`src/rtl/bomb_blast.sv`:
```
// bomb_blast: turns a bomb's blast pulse into a cross-shaped flame on the
// 20x15 tile grid. It probes the tile map arm by arm, reports destroyed
// bricks, holds the flame for BURN_FRAMES frames and flags a player hit.
module bomb_blast #(
    parameter int RANGE       = 2,   // maximum arm length in tiles (1..7)
    parameter int BURN_FRAMES = 30   // frames the flame stays visible
) (
    input  logic               clk,
    input  logic               reset,
    input  logic               startOfFrame,
    input  logic               blast,
    input  logic signed [10:0] bomb_topLeftX,
    input  logic signed [10:0] bomb_topLeftY,
    output logic               tile_req,
    output logic [4:0]         tile_col,
    output logic [3:0]         tile_row,
    input  logic [1:0]         tile_type,
    output logic               destroy_valid,
    output logic [4:0]         destroy_col,
    output logic [3:0]         destroy_row,
    input  logic [10:0]        pixelX,
    input  logic [10:0]        pixelY,
    input  logic [10:0]        player_topLeftX,
    input  logic [10:0]        player_topLeftY,
    output logic               flame_active,
    output logic               flameDR,
    output logic               player_hit,
    output logic               done
);

    localparam int FW = $clog2(BURN_FRAMES + 1);

    typedef enum logic [2:0] {IDLE, LATCH, PROBE_REQ, PROBE_RSP, BURN, DONE} state_t;

    localparam logic [1:0] TILE_EMPTY = 2'd0;
    localparam logic [1:0] TILE_BRICK = 2'd2;

    state_t               state;
    logic signed [10:0]   pos_x, pos_y;
    logic [4:0]           cx;
    logic [3:0]           cy;
    logic [3:0][2:0]      arm;        // index = direction: 0 L, 1 R, 2 U, 3 D
    logic [1:0]           dir;
    logic [2:0]           step;
    logic [FW-1:0]        frame_cnt;
    logic                 hit_flag;

    // Centre tile from the latched bomb position, rounded to the nearest tile
    logic signed [11:0]   sum_x, sum_y, raw_cx, raw_cy;
    logic [4:0]           cx_clamp;
    logic [3:0]           cy_clamp;

    assign sum_x    = {pos_x[10], pos_x} + 12'sd16;
    assign sum_y    = {pos_y[10], pos_y} + 12'sd16;
    assign raw_cx   = sum_x >>> 5;
    assign raw_cy   = sum_y >>> 5;
    assign cx_clamp = (raw_cx < 12'sd0) ? 5'd0 : (raw_cx > 12'sd19) ? 5'd19 : raw_cx[4:0];
    assign cy_clamp = (raw_cy < 12'sd0) ? 4'd0 : (raw_cy > 12'sd14) ? 4'd14 : raw_cy[3:0];

    // Probe target: centre offset by step in the current direction
    logic signed [6:0]    tgt_col, tgt_row, step_s, base_col, base_row;
    logic                 off_grid;

    assign base_col = $signed({2'b00, cx});
    assign base_row = $signed({3'b000, cy});
    assign step_s   = $signed({4'b0000, step});

    // Select the target tile for direction dir
    always_comb begin
        // NOTE: every variable gets a default first so no latch is inferred.
        tgt_col = base_col;
        tgt_row = base_row;
        case (dir)
            2'd0:    tgt_col = base_col - step_s;
            2'd1:    tgt_col = base_col + step_s;
            2'd2:    tgt_row = base_row - step_s;
            default: tgt_row = base_row + step_s;
        endcase
    end

    assign off_grid = (tgt_col < 7'sd0) || (tgt_col > 7'sd19) ||
                      (tgt_row < 7'sd0) || (tgt_row > 7'sd14);

    // Tile-map port and brick report; the response is consumed in PROBE_RSP.
    // destroy_valid is masked by reset so an aborted probe never consumes a brick.
    assign tile_req      = (state == PROBE_REQ) && !off_grid;
    assign tile_col      = tile_req ? tgt_col[4:0] : 5'd0;
    assign tile_row      = tile_req ? tgt_row[3:0] : 4'd0;
    assign destroy_valid = !reset && (state == PROBE_RSP) && (tile_type == TILE_BRICK);
    assign destroy_col   = destroy_valid ? tgt_col[4:0] : 5'd0;
    assign destroy_row   = destroy_valid ? tgt_row[3:0] : 4'd0;

    // Decide whether the current direction finishes this cycle
    logic close_dir;
    always_comb begin
        close_dir = 1'b0;
        case (state)
            PROBE_REQ: close_dir = off_grid;
            PROBE_RSP: close_dir = (tile_type != TILE_EMPTY) || (step == 3'(RANGE));
            default:   close_dir = 1'b0;
        endcase
    end

    // Flame cross in tile units; bounds come straight from registers
    logic [6:0] cx7, cy7, col_lo, col_hi, row_lo, row_hi;
    logic [6:0] pix_col, pix_row, ply_col, ply_row;
    logic       pix_in, ply_in;

    assign cx7     = {2'b00, cx};
    assign cy7     = {3'b000, cy};
    assign col_lo  = cx7 - {4'b0000, arm[0]};
    assign col_hi  = cx7 + {4'b0000, arm[1]};
    assign row_lo  = cy7 - {4'b0000, arm[2]};
    assign row_hi  = cy7 + {4'b0000, arm[3]};
    assign pix_col = 7'(pixelX >> 5);
    assign pix_row = 7'(pixelY >> 5);
    assign ply_col = 7'((12'(player_topLeftX) + 12'd16) >> 5);
    assign ply_row = 7'((12'(player_topLeftY) + 12'd16) >> 5);

    assign pix_in = ((pix_row == cy7) && (pix_col >= col_lo) && (pix_col <= col_hi)) ||
                    ((pix_col == cx7) && (pix_row >= row_lo) && (pix_row <= row_hi));
    assign ply_in = ((ply_row == cy7) && (ply_col >= col_lo) && (ply_col <= col_hi)) ||
                    ((ply_col == cx7) && (ply_row >= row_lo) && (ply_row <= row_hi));

    assign flameDR = flame_active && pix_in;

    // Main FSM: latch, probe four arms, burn for BURN_FRAMES frames, finish
    always_ff @(posedge clk) begin
        if (reset) begin
            state        <= IDLE;
            pos_x        <= '0;
            pos_y        <= '0;
            cx           <= '0;
            cy           <= '0;
            arm          <= '0;
            dir          <= '0;
            step         <= '0;
            frame_cnt    <= '0;
            hit_flag     <= 1'b0;
            flame_active <= 1'b0;
            player_hit   <= 1'b0;
            done         <= 1'b0;
        end else begin
            // NOTE: non-blocking assignments; later ones in this block override earlier ones.
            done       <= 1'b0;
            player_hit <= 1'b0;
            case (state)
                IDLE: begin
                    if (blast) begin
                        pos_x <= bomb_topLeftX;
                        pos_y <= bomb_topLeftY;
                        state <= LATCH;
                    end
                end
                LATCH: begin
                    cx        <= cx_clamp;
                    cy        <= cy_clamp;
                    arm       <= '0;
                    dir       <= 2'd0;
                    step      <= 3'd1;
                    frame_cnt <= '0;
                    hit_flag  <= 1'b0;
                    state     <= PROBE_REQ;
                end
                PROBE_REQ: begin
                    if (!off_grid) state <= PROBE_RSP;
                end
                PROBE_RSP: begin
                    if ((tile_type == TILE_EMPTY) || (tile_type == TILE_BRICK))
                        arm[dir] <= step;
                    step  <= step + 3'd1;
                    state <= PROBE_REQ;
                end
                BURN: begin
                    if (ply_in && !hit_flag) begin
                        player_hit <= 1'b1;
                        hit_flag   <= 1'b1;
                    end
                    if (startOfFrame) begin
                        if (frame_cnt == FW'(BURN_FRAMES - 1)) begin
                            state        <= DONE;
                            flame_active <= 1'b0;
                            done         <= 1'b1;
                        end else begin
                            frame_cnt <= frame_cnt + 1'b1;
                        end
                    end
                end
                DONE: begin
                    arm       <= '0;
                    frame_cnt <= '0;
                    hit_flag  <= 1'b0;
                    state     <= IDLE;
                end
                default: state <= IDLE;
            endcase

            // Closing a direction moves to the next arm, or into BURN after D
            if (close_dir) begin
                step <= 3'd1;
                if (dir == 2'd3) begin
                    state        <= BURN;
                    flame_active <= 1'b1;
                end else begin
                    dir   <= dir + 2'd1;
                    state <= PROBE_REQ;
                end
            end
        end
    end

endmodule

```
`config.mk`:
```
export PLATFORM = ihp-sg13g2
export DESIGN_NAME = bomb_blast
export DESIGN_NICKNAME = d
export VERILOG_FILES = /design/src/rtl/bomb_blast.sv
export SDC_FILE = /design/constraint.sdc
export NUM_CORES = 1
export LEC_CHECK = 0
export ABC_AREA = 1
export ABC_CLOCK_PERIOD_IN_PS = 1600
export BUFFER_PORTS_ARGS = -buffer_cell sg13g2_buf_4
export CORE_ASPECT_RATIO = 1.5
export CORE_MARGIN = 22
export CORE_UTILIZATION = 50
export DETAILED_ROUTE_END_ITERATION = 10
export GPL_ROUTABILITY_DRIVEN = 0
export MAX_ROUTING_LAYER = Metal4
export PLACE_DENSITY_LB_ADDON = 0.05
export SLEW_MARGIN = 20
export SYNTH_ARGS = -nofsm -noshare
export SYNTH_HDL_FRONTEND = slang
export SYNTH_SLANG_ARGS = --single-unit
```
`constraint.sdc`:
```
create_clock -name clk -period 1.6 [get_ports clk]
set_clock_uncertainty 0.15 [all_clocks]
set_input_delay 0.16 -clock clk [delete_from_list [all_inputs] [get_ports clk]]
set_output_delay 0.16 -clock clk [all_outputs]
set_load 0.02 [all_outputs]
```
==> qor.yml, run 1 <==
outcome:
  status: "finished, violations left"
  violations: "negative setup slack"
pwr:
  peakVddDrop_mv: 11.4
  power_per_cell_area_nw_per_um2: 323
  p_sw_share_pct: 25.5
  fin_total_pwr_w: 0.00366
  p_comb_share_pct: 27.7
  pwr-share-seq_pct: 52.3
  p_leak_nw: 370
  p_int_w: 0.00273
  netSwitchingPower_w: 0.000935
  p_clk_share_pct: 19.9
logic_synthesis:
  synth_cells: 727
  synth.distinct_cells: 29
  synth.top_cells.by_area: "dfrbpq_1 30%, nand2_1 12%, nor2_1 9.6%"
  synth_area_sq_um: 8430
  syn_area_per_cell_sq_um: 11.6
  yosys_warnings: 1
  ys_ff_latch: 52
  yosys.area.top_type: "dfrbpq_1"
  yosysSeqAreaShare_pct: 30.2
  synth_top_area_share_pct: 30.2
clock_network:
  cts_buffer_depth: 2
  clkSinkCount: 52
  clock_latency_ns: 0.18
  cts_tree: "built"
  numCtsBuffers: 9
  htreeDepth: 3
  clockRootBuffer: "buf_8"
  clkSlewWorstSetupHoldPaths_ns: 0.03
cells_and_area:
  layout-drive-gt1-share_pct: 20.9
  finish.net_count: 1061
  design_area_sq_um: 11300
  multi_input_area_sq_um: 5190
  antenna_cells: 0
  syn_to_final_growth_pct: 34.5
  final_cell_mix: "132 x buf_1, 116 x nand2_1, 95 x nor2_1"
  instances_no_fill: 991
  seq_area_sq_um: 2570
  layout_commonest_cell: "buf_1"
  n_fill_cell: 922
global_routing:
  grtUsageTotal_pct: 12.1
  grt_pass1_wl_microns: 30800
  overflow: 0
  grt_max_degree: 9
  antenna_found_initial: 0
  grt_pass1_vias: 5047
placed_design:
  io_buffers: 69
  post-place-cells: 960
  place_area_sq_um: 10500
  dp_hpwl_microns: 16200
  dp_slack_ns: -0.256
detailed_routing:
  drt_iter0_drc: 267
  via_count: 5300
  drt_wl_total_microns: 19500
  ant_nets: 0
  route.detailed.wl_per_inst_microns: 19.7
  drc_errors: 0
  drt_pass1_iterations: 7
  viasPerCell: 5.35
worst_setup_path:
  worstPathMaxFanout: 8
  criticalPathCategory: "reg -> out"
  regToRegEndpoint: "player_hit"
  worstPathRequired_ns: 1.29
  end_kind: "primary output"
  critPathLaunchType: "flip-flop"
  crit_arrival_ns: 1.65
  reg2reg_depth: 19
  rrSetupSlack_ns: -0.30
  r2r_start: "cx[1]"
floorplanning:
  fp.dieH_microns: 203
  dieArea_sq_um: 30500
  nWellTaps: 0
  io_pins: 96
  initial_utilization_pct: 51.5
  rows: 41
  die_x_microns: 150
  coreArea_sq_um: 16400
sta:
  max_freq_mhz: 510
  finalCritPeriodShare_pct: 123
  setup_slack_ns: -0.363
  worstMarginPinSlew_ns: 0.321
  drv_slew: 0
  rsz0062_at_grt: "yes"
  slew_headroom_pct: 87.2
  hold_violations: 0
  setup_violations: 24
  drv_fanout: 0
  period_minus_slack_ns: 1.96
worst_hold_path:
  holdPathEnd: "pos_y[7]"
  min_from: "bomb_topLeftY[7]"
  hp-class: "in -> reg"
  hold-path-cell-count: 3
job:
  maxCapViolations: 0
-- repair_timing --
item,CTS,global route
resized for setup,47,53
endpoints found under the setup margin,30,45
setup buffers,26,9
hold endpoints to repair,1,0
pin swaps,13,24
hold buffers,1,0
-- worst max-delay path, stage by stage, from the launching register on --
cell and delay [ns]:
dfrbpq_2 0.24, xnor2_1 0.15, nand2_2 0.10, nand3_1 0.08, nand2_2 0.08, nand2_2 0.04
nand2_2 0.05, nand2_2 0.04, nand3_1 0.10, nand2_1 0.06, nand3_1 0.12, nor2b_2 0.10
inv_4 0.06, buf_2 0.08, a21oi_2 0.08, buf_8 0.10
-- metrics by stage --
stage | hold WS, ns | TNS (ns) | util [%]
6_report | 0.0360 | -5.61 | 69.3
5_1_grt | 0.0201 | -8.89 | 69.3
4_1_cts | 0.0170 | -5.57 | 67.7
3_5_place_dp | 0.142 | -3.57 | 64.2
3_3_place_gp | 0.138 | -1.87 | 64.2
2_1_floorplan | 0.125 | -0.296 | -
-- state kept, by name, summed over array words and instances, names as in the netlist --
| name | cells |
|---|---|
| frame_cnt | 5 |
| state | 3 |
| player_hit | 1 |
| cx | 5 |
| pos_y | 7 |
| step | 3 |
| done | 1 |
| pos_x | 7 |
| flame_active | 1 |
| arm | 12 |
| dir | 2 |
| hit_flag | 1 |
| cy | 4 |
-- cells by family (layout without fill, tap and decap cells) --
logic type	Yosys count	in the layout	synth area share, %
AND/OR/NAND/NOR	364	364	34.9
AO/OA/AOI/OAI	139	139	15.6
buffers and inverters	122	335	10.8
flip-flops	52	52	30.2
XOR/XNOR	49	49	8.44
other	1	52	0.0861
-- how the worst max path moves through the flow --
stage | start | endpoint | depth (start not counted)
after floorplan | step[1] | tile_col[3] | 14
after global placement | cx[1] | flameDR | 13
after detailed placement | cx[1] | flameDR | 15
after CTS | cx[1] | tile_col[1] | 17
after global routing | cx[1] | flameDR | 13
final | step[1] | tile_col[3] | 15
-- cell type report --
class / count / area share (%)
flip-flops and latches: 52 / 22.6
repair buffers: 226 / 21.2
multi-input cells: 552 / 45.7
clock buffers: 9 / 1.87
clock inverters: 4 / 0.192
inverters: 96 / 5.03
tie cells: 52 / 3.33
-- cell usage after synthesis, drive strengths merged --
cell type / instances
tiehi: 1
xnor2: 33
and2: 2
a221oi: 2
o21ai: 56
nand4: 4
nor2b: 12
nand2: 153
a21o: 3
nor2: 121
a22oi: 14
dfrbpq: 52
buf: 26
xor2: 16
nand3: 37
a21oi: 64
nor4: 5
nand2b: 12
inv: 96
nor3: 18
-- power by group through the flow --
stage / logic, W / registers (W) / clock network (W)
final: 0.00102 / 0.00192 / 0.000731
after global routing: 0.00112 / 0.00192 / 0.000804
after CTS: 0.000955 / 0.00191 / 0.000750
after detailed placement: 0.000891 / 0.00193 / 0
after global placement: 0.000862 / 0.00192 / 0
after floorplan: 0.000604 / 0.00190 / 0
-- routing by layer --
metal | wire (microns) | global-route usage [%] | up-vias
Metal1 | - | - | 2843
Metal2 | 11100 | 24.8 | 2284
Metal3 | 7160 | 11.3 | 173
Metal4 | 1230 | 0.313 | 0
Metal5 | 0 | - | -
Note: power is estimated with default switching activity, not from simulation.
==> run 2, diff against run 1 <==
- CORE_ASPECT_RATIO: 1.5 -> 0.8
- CTS_CLUSTER_SIZE: default -> 8
==> qor.yml, run 2 (synthesis gave the netlist of run 1 again) <==
cells_and_area:
  largest_register_ff_count: 12  # unchanged
  top_register: "arm"
  antenna_cells: 0  # unchanged
  largestRegisters: "arm x12, pos_x x7, pos_y x7"
  final_cell_mix: "131 x buf_1, 121 x nand2_1, 96 x nor2_1"
  n_fill_cell: 881  # -4.4%
  layout_commonest_cell: "buf_1"
  seq_area_sq_um: 2560  # -0.14%
  instances_no_fill: 983  # -0.81%
  multi_input_area_sq_um: 5160  # -0.56%
  finish.net_count: 1053  # -0.75%
  fin_util_pct: 68.2  # -1.1 points
  syn_to_final_growth_pct: 32.9
  layout-drive-gt1-share_pct: 19.6  # -1.3 points
clock_network:
  clockRootBuffer: "buf_8"
  clock_latency_ns: 0.18  # about the same
  htreeDepth: 3  # unchanged
  cts_tree: "built"
  clkSlewWorstSetupHoldPaths_ns: 0.03  # about the same
  numCtsBuffers: 9  # unchanged
  cts_buffer_depth: 2  # unchanged
  clkSinkCount: 52  # unchanged
sta:
  setup_violations: 24  # unchanged
  worstMarginPinSlew_ns: 0.344  # +0.0226 ns
  hold_violations: 0  # unchanged
  whs_ns: 0.0377  # +0.00167 ns
  drv_fanout: 0  # unchanged
  finalCritPeriodShare_pct: 128  # +5.8 points
  max_freq_mhz: 487  # -4.5%
  setup_slack_ns: -0.455  # -0.0925 ns
  drv_slew: 0  # unchanged
  slew_headroom_pct: 86.3  # -0.90 points
  tns_ns: -7.01  # -1.40 ns
  rsz0062_at_grt: "yes"
  period_minus_slack_ns: 2.06  # +0.0925 ns
detailed_routing:
  viasPerCell: 5.33  # -0.37%
  route.detailed.wl_per_inst_microns: 20.2  # +2.5%
  drt_iter0_drc: 226  # -15%
  drt_pass1_iterations: 4  # -3
  ant_nets: 0  # unchanged
  drt_wl_total_microns: 19800  # +1.7%
  drc_errors: 0  # unchanged
  via_count: 5238  # -1.2%
worst_setup_path:
  critPathLaunchType: "flip-flop"
  crit_arrival_ns: 1.75  # +0.10 ns
  worstPathMaxFanout: 7  # -1
  end_kind: "primary output"
  worstPathRequired_ns: 1.29  # about the same
  criticalPathCategory: "reg -> out"
placed_design:
  io_buffers: 69  # unchanged
  dp_hpwl_microns: 16300  # +0.38%
  post-place-cells: 954  # -0.63%
  dp_slack_ns: -0.274  # -0.0186 ns
pwr:
  peakVddDrop_mv: 10.9  # -4.5%
  power_per_cell_area_nw_per_um2: 328  # +1.4%
  p_leak_nw: 389  # +4.9%
global_routing:
  grt_pass1_wl_microns: 31500  # +2.2%
  grt_pass1_vias: 5299  # +5.0%
  grtUsageTotal_pct: 12.1  # about the same
  grt_max_degree: 9  # unchanged
  antenna_found_initial: 0  # unchanged
  overflow: 0  # unchanged
floorplanning:
  dieArea_sq_um: 30300  # -0.54%
  io_pins: 96  # unchanged
  rows: 30  # -27%
  initial_utilization_pct: 51.3  # -0.23 points
  coreArea_sq_um: 16400  # +0.44%
  fp.dieH_microns: 160  # -21%
  nWellTaps: 0  # unchanged
  die_x_microns: 189  # +26%
worst_hold_path:
  hp-class: "in -> reg"
outcome:
  violations: "negative setup slack"
  status: "finished, violations left"
job:
  maxCapViolations: 0  # unchanged
## run 2: changes by cell type in the layout (fill, tap and decap cells not counted), moves of 4 or more
| cell | previous run | this run |
|---|---|---|
| inv_2 | 8 | 13 |
| inv_4 | 6 | 2 |
| nand2_2 | 37 | 32 |
| nand2_1 | 116 | 121 |
| buf_2 | 17 | 12 |
## run 2: metrics by stage
step | instance area [sq um] | power (W)
floorplan | 8810 | 0.00250
global placement | 10500 | 0.00279
detailed placement | 10500 | 0.00282
CTS | 11000 | 0.00364
global route | 11200 | 0.00384
finish | 11200 | 0.00367
## run 2: path summary, 6_finish.rpt
check	cells past startpoint	start	slack, ns	end
worst min register to register	2	pos_y[4]	0.15	pos_y[4]
worst min-delay path	3	bomb_topLeftX[9]	0.04	pos_x[9]
worst max register to register	18	cx[1]	-0.26	state[1]
worst max-delay path	17	cx[1]	-0.46	tile_row[0]
## run 2: power breakdown
group / internal (W) / total, W / switching, W
Clock: 0.000422 / 0.000758 / 0.000336
Sequential: 0.00186 / 0.00192 / 0.0000545
Combinational: 0.000423 / 0.000996 / 0.000573
Total: 0.00271 / 0.00367 / 0.000964
## run 2: worst max-delay path: stages (launching register included)
cell      delay (ns)
dfrbpq_2        0.22
buf_1           0.09
nor2_2          0.05
buf_1           0.07
inv_1           0.04
a21oi_2         0.07
nand2_1         0.08
nand3_1         0.05
nand2_1         0.07
nor2_2          0.08
nand3_1         0.11
nand2_1         0.06
nand3_1         0.16
nor2b_2         0.12
inv_4           0.06
buf_8           0.09
nor2_2          0.07
buf_8           0.09
## run 2: timing repair
action	in CTS	in global routing
pin swaps	17	22
hold buffers	0	1
cloned	0	0
gates resized for setup	45	35
endpoints found under the hold margin	0	1
setup endpoints to repair	30	40
setup buffers	8	9
## run 2: routing by layer
layer   routed length, microns  vias up  global-route usage [%]
Metal1                       -     2823                       -
Metal2                   11300     2301                    22.9
Metal3                    7970      114                    12.9
Metal4                     592        0                   0.118
Metal5                       0        -                       -
## run 2: cell type report
cell class              instances  share of cell area (%)
repair buffers                218                    20.7
clock buffers                   9                    1.89
inverters                      96                    4.97
flip-flops and latches         52                    22.9
multi-input cells             552                    46.0
clock inverters                 4                   0.194
tie cells                      52                    3.37
==> run 3, diff against run 2 <==
--- a/config.mk
+++ b/config.mk
@@ -16,2 +16,3 @@
 export GPL_ROUTABILITY_DRIVEN = 0
+export GPL_TIMING_DRIVEN = 0
 export MAX_ROUTING_LAYER = Metal4
==> constraint.sdc (replaced) <==
create_clock -name clk -period 1.6 [get_ports clk]
set_clock_uncertainty 0.15 [all_clocks]
set_input_delay 0 -clock clk [delete_from_list [all_inputs] [get_ports clk]]
set_output_delay 0 -clock clk [all_outputs]
set_load 0.02 [all_outputs]
==> qor.yml, run 3 (synthesis gave the netlist of run 1 again) <==
clock_network:
  clockRootBuffer: "buf_8"
  htreeDepth: 3  # unchanged
  clkSlewWorstSetupHoldPaths_ns: 0.03  # about the same
  cts_tree: "built"
  clock_latency_ns: 0.18  # about the same
  cts_buffer_depth: 2  # unchanged
  clkSinkCount: 52  # unchanged
  numCtsBuffers: 9  # unchanged
cells_and_area:
  design_area_sq_um: 11300  # +1.1%
  instances_no_fill: 934  # -5.0%
  largest_register_ff_count: 12  # unchanged
  layout-drive-gt1-share_pct: 23.8  # +4.1 points
  layout_commonest_cell: "nand2_1"
  top_register: "arm"
  antenna_cells: 0  # unchanged
  largestRegisters: "arm x12, pos_x x7, pos_y x7"
  finish.net_count: 1004  # -4.7%
  fin_util_pct: 69.0  # +0.76 points
  syn_to_final_growth_pct: 34.4
  final_cell_mix: "111 x nand2_1, 94 x nor2_1, 81 x inv_1"
pwr:
  p_comb_share_pct: 29.3  # +2.2 points
  p_sw_share_pct: 26.1  # -0.13 points
  pwr-share-seq_pct: 50.6  # -1.6 points
  p_int_w: 0.00276  # +2.0%
  p_clk_share_pct: 20.2  # -0.4 points
  netSwitchingPower_w: 0.000976  # +1.3%
  power_per_cell_area_nw_per_um2: 330  # +0.67%
  peakVddDrop_mv: 6.47  # -40%
  fin_total_pwr_w: 0.00374  # +1.8%
  p_leak_nw: 390  # +0.41%
sta:
  setup_violations: 22  # -8.3%
  slew_headroom_pct: 85.2  # -1.1 points
  finalCritPeriodShare_pct: 115  # -14 points
  drv_slew: 0  # unchanged
  drv_fanout: 0  # unchanged
  max_freq_mhz: 544  # +12%
  setup_slack_ns: -0.237  # +0.218 ns
  rsz0062_at_grt: "yes"
  hold_violations: 0  # unchanged
  period_minus_slack_ns: 1.84  # -0.218 ns
  worstMarginPinSlew_ns: 0.371  # +0.0274 ns
detailed_routing:
  viasPerCell: 5.61  # +5.3%
  drt_iter0_drc: 309  # +37%
  drt_pass1_iterations: 5  # +1
  drc_errors: 0  # unchanged
  via_count: 5243  # +0.095%
  ant_nets: 0  # unchanged
  route.detailed.wl_per_inst_microns: 22.5  # +11%
  drt_wl_total_microns: 21000  # +5.8%
placed_design:
  place_area_sq_um: 9920  # -5.3%
  io_buffers: 68  # -1.4%
  dp_hpwl_microns: 16500  # +1.2%
  post-place-cells: 864  # -9.4%
  dp_slack_ns: -0.478  # -0.204 ns
outcome:
  violations: "negative setup slack"
  status: "finished, violations left"
global_routing:
  grt_pass1_vias: 5245  # -1.0%
  antenna_found_initial: 0  # unchanged
  grtUsageTotal_pct: 12.9  # +0.85 points
  overflow: 0  # unchanged
  grt_max_degree: 9  # unchanged
  grt_pass1_wl_microns: 33000  # +5.0%
worst_setup_path:
  worstPathMaxFanout: 8  # +1
  cpMostUsedCell: "nand2_1"
  cp_cell_sequence: "buf_8 -> buf_16 -> nor2_2 -> o21ai_1 -> nand2_1 -> a21oi_2 -> nand2_2 -> nand2_1 -> nand2_1 -> nand2_2 -> nand3_1 -> nor2b_2 -> inv_4 -> buf_16 -> nor2_2 -> buf_8"
  criticalPathCategory: "reg -> out"
  critPathLaunchType: "flip-flop"
  cpMaxStageDelayCell: "dfrbpq_2"
  worstPathRequired_ns: 1.45  # +0.16 ns
  end_kind: "primary output"
  cpPeakStageDelay_ns: 0.19  # -0.03 ns
  path_buf_inv: 5  # -1
  crit_arrival_ns: 1.69  # -0.06 ns
  crit_family: "simple AND/OR/NAND/NOR gates"
floorplanning:
  fp.dieH_microns: 160  # unchanged
  dieArea_sq_um: 30300  # unchanged
  die_x_microns: 189  # unchanged
  coreArea_sq_um: 16400  # unchanged
  rows: 30  # unchanged
  initial_utilization_pct: 51.3  # unchanged
  nWellTaps: 0  # unchanged
  io_pins: 96  # unchanged
worst_hold_path:
  hp-class: "in -> reg"
job:
  maxCapViolations: 0  # unchanged
-- run 3: layout make-up --
class	count	area, sq um
Inverter	96	568
Sequential cell	52	2550
Buffer	24	323
Multi-Input combinational cell	552	5240
Tie cell	52	377
Clock inverter	4	21.8
Fill cell	883	5100
Clock buffer	9	212
Timing Repair Buffer	145	2040
-- run 3: worst min-delay path, cell delays in order --
cell	delay [ns]
buf_4	0.07
inv_1	0.04
nand2_1	0.04
o21ai_1	0.12
nand3_1	0.10
nor3_2	0.04
-- run 3: repair_timing --
| action | 4_1_cts | 5_1_grt |
|---|---|---|
| gates resized for setup | 91 | 38 |
| hold buffers | 17 | 0 |
| setup endpoints to repair | 34 | 58 |
| setup buffers | 37 | 9 |
| pin swaps | 32 | 29 |
| hold endpoints to repair | 18 | 0 |
-- run 3: path summary, 6_finish.rpt --
check                             startpoint          end  slack [ns]  cells past startpoint
worst min-delay path            tile_type[0]      step[1]        0.12                      6
worst max-delay path                   cy[1]  tile_row[0]       -0.24                     16
worst min register to register      pos_x[4]     pos_x[4]        0.15                      2
worst max register to register         cy[1]       dir[0]       -0.20                     16
-- run 3: power groups by stage --
stage                     clock, W  combinational, W  sequential [W]
final                     0.000755           0.00109         0.00189
after global placement           0          0.000831         0.00190
after CTS                 0.000779           0.00104         0.00189
after floorplan                  0          0.000603         0.00190
after detailed placement         0          0.000876         0.00191
after global routing      0.000818           0.00120         0.00189
-- run 3: routing by layer --
metal	vias to the layer above	wire length (microns)	track usage (%)
Metal5	-	0	-
Metal2	2313	11200	23.8
Metal4	0	1090	0.459
Metal1	2726	-	-
Metal3	204	8680	14.1
-- run 3: stage by stage --
stage	hold WS, ns	setup TNS, ns
global placement	0.0584	-1.49
detailed placement	0.0509	-8.50
finish	0.121	-4.21
floorplan	-0.0729	0
CTS	0.0691	-3.76
global route	0.130	-7.40
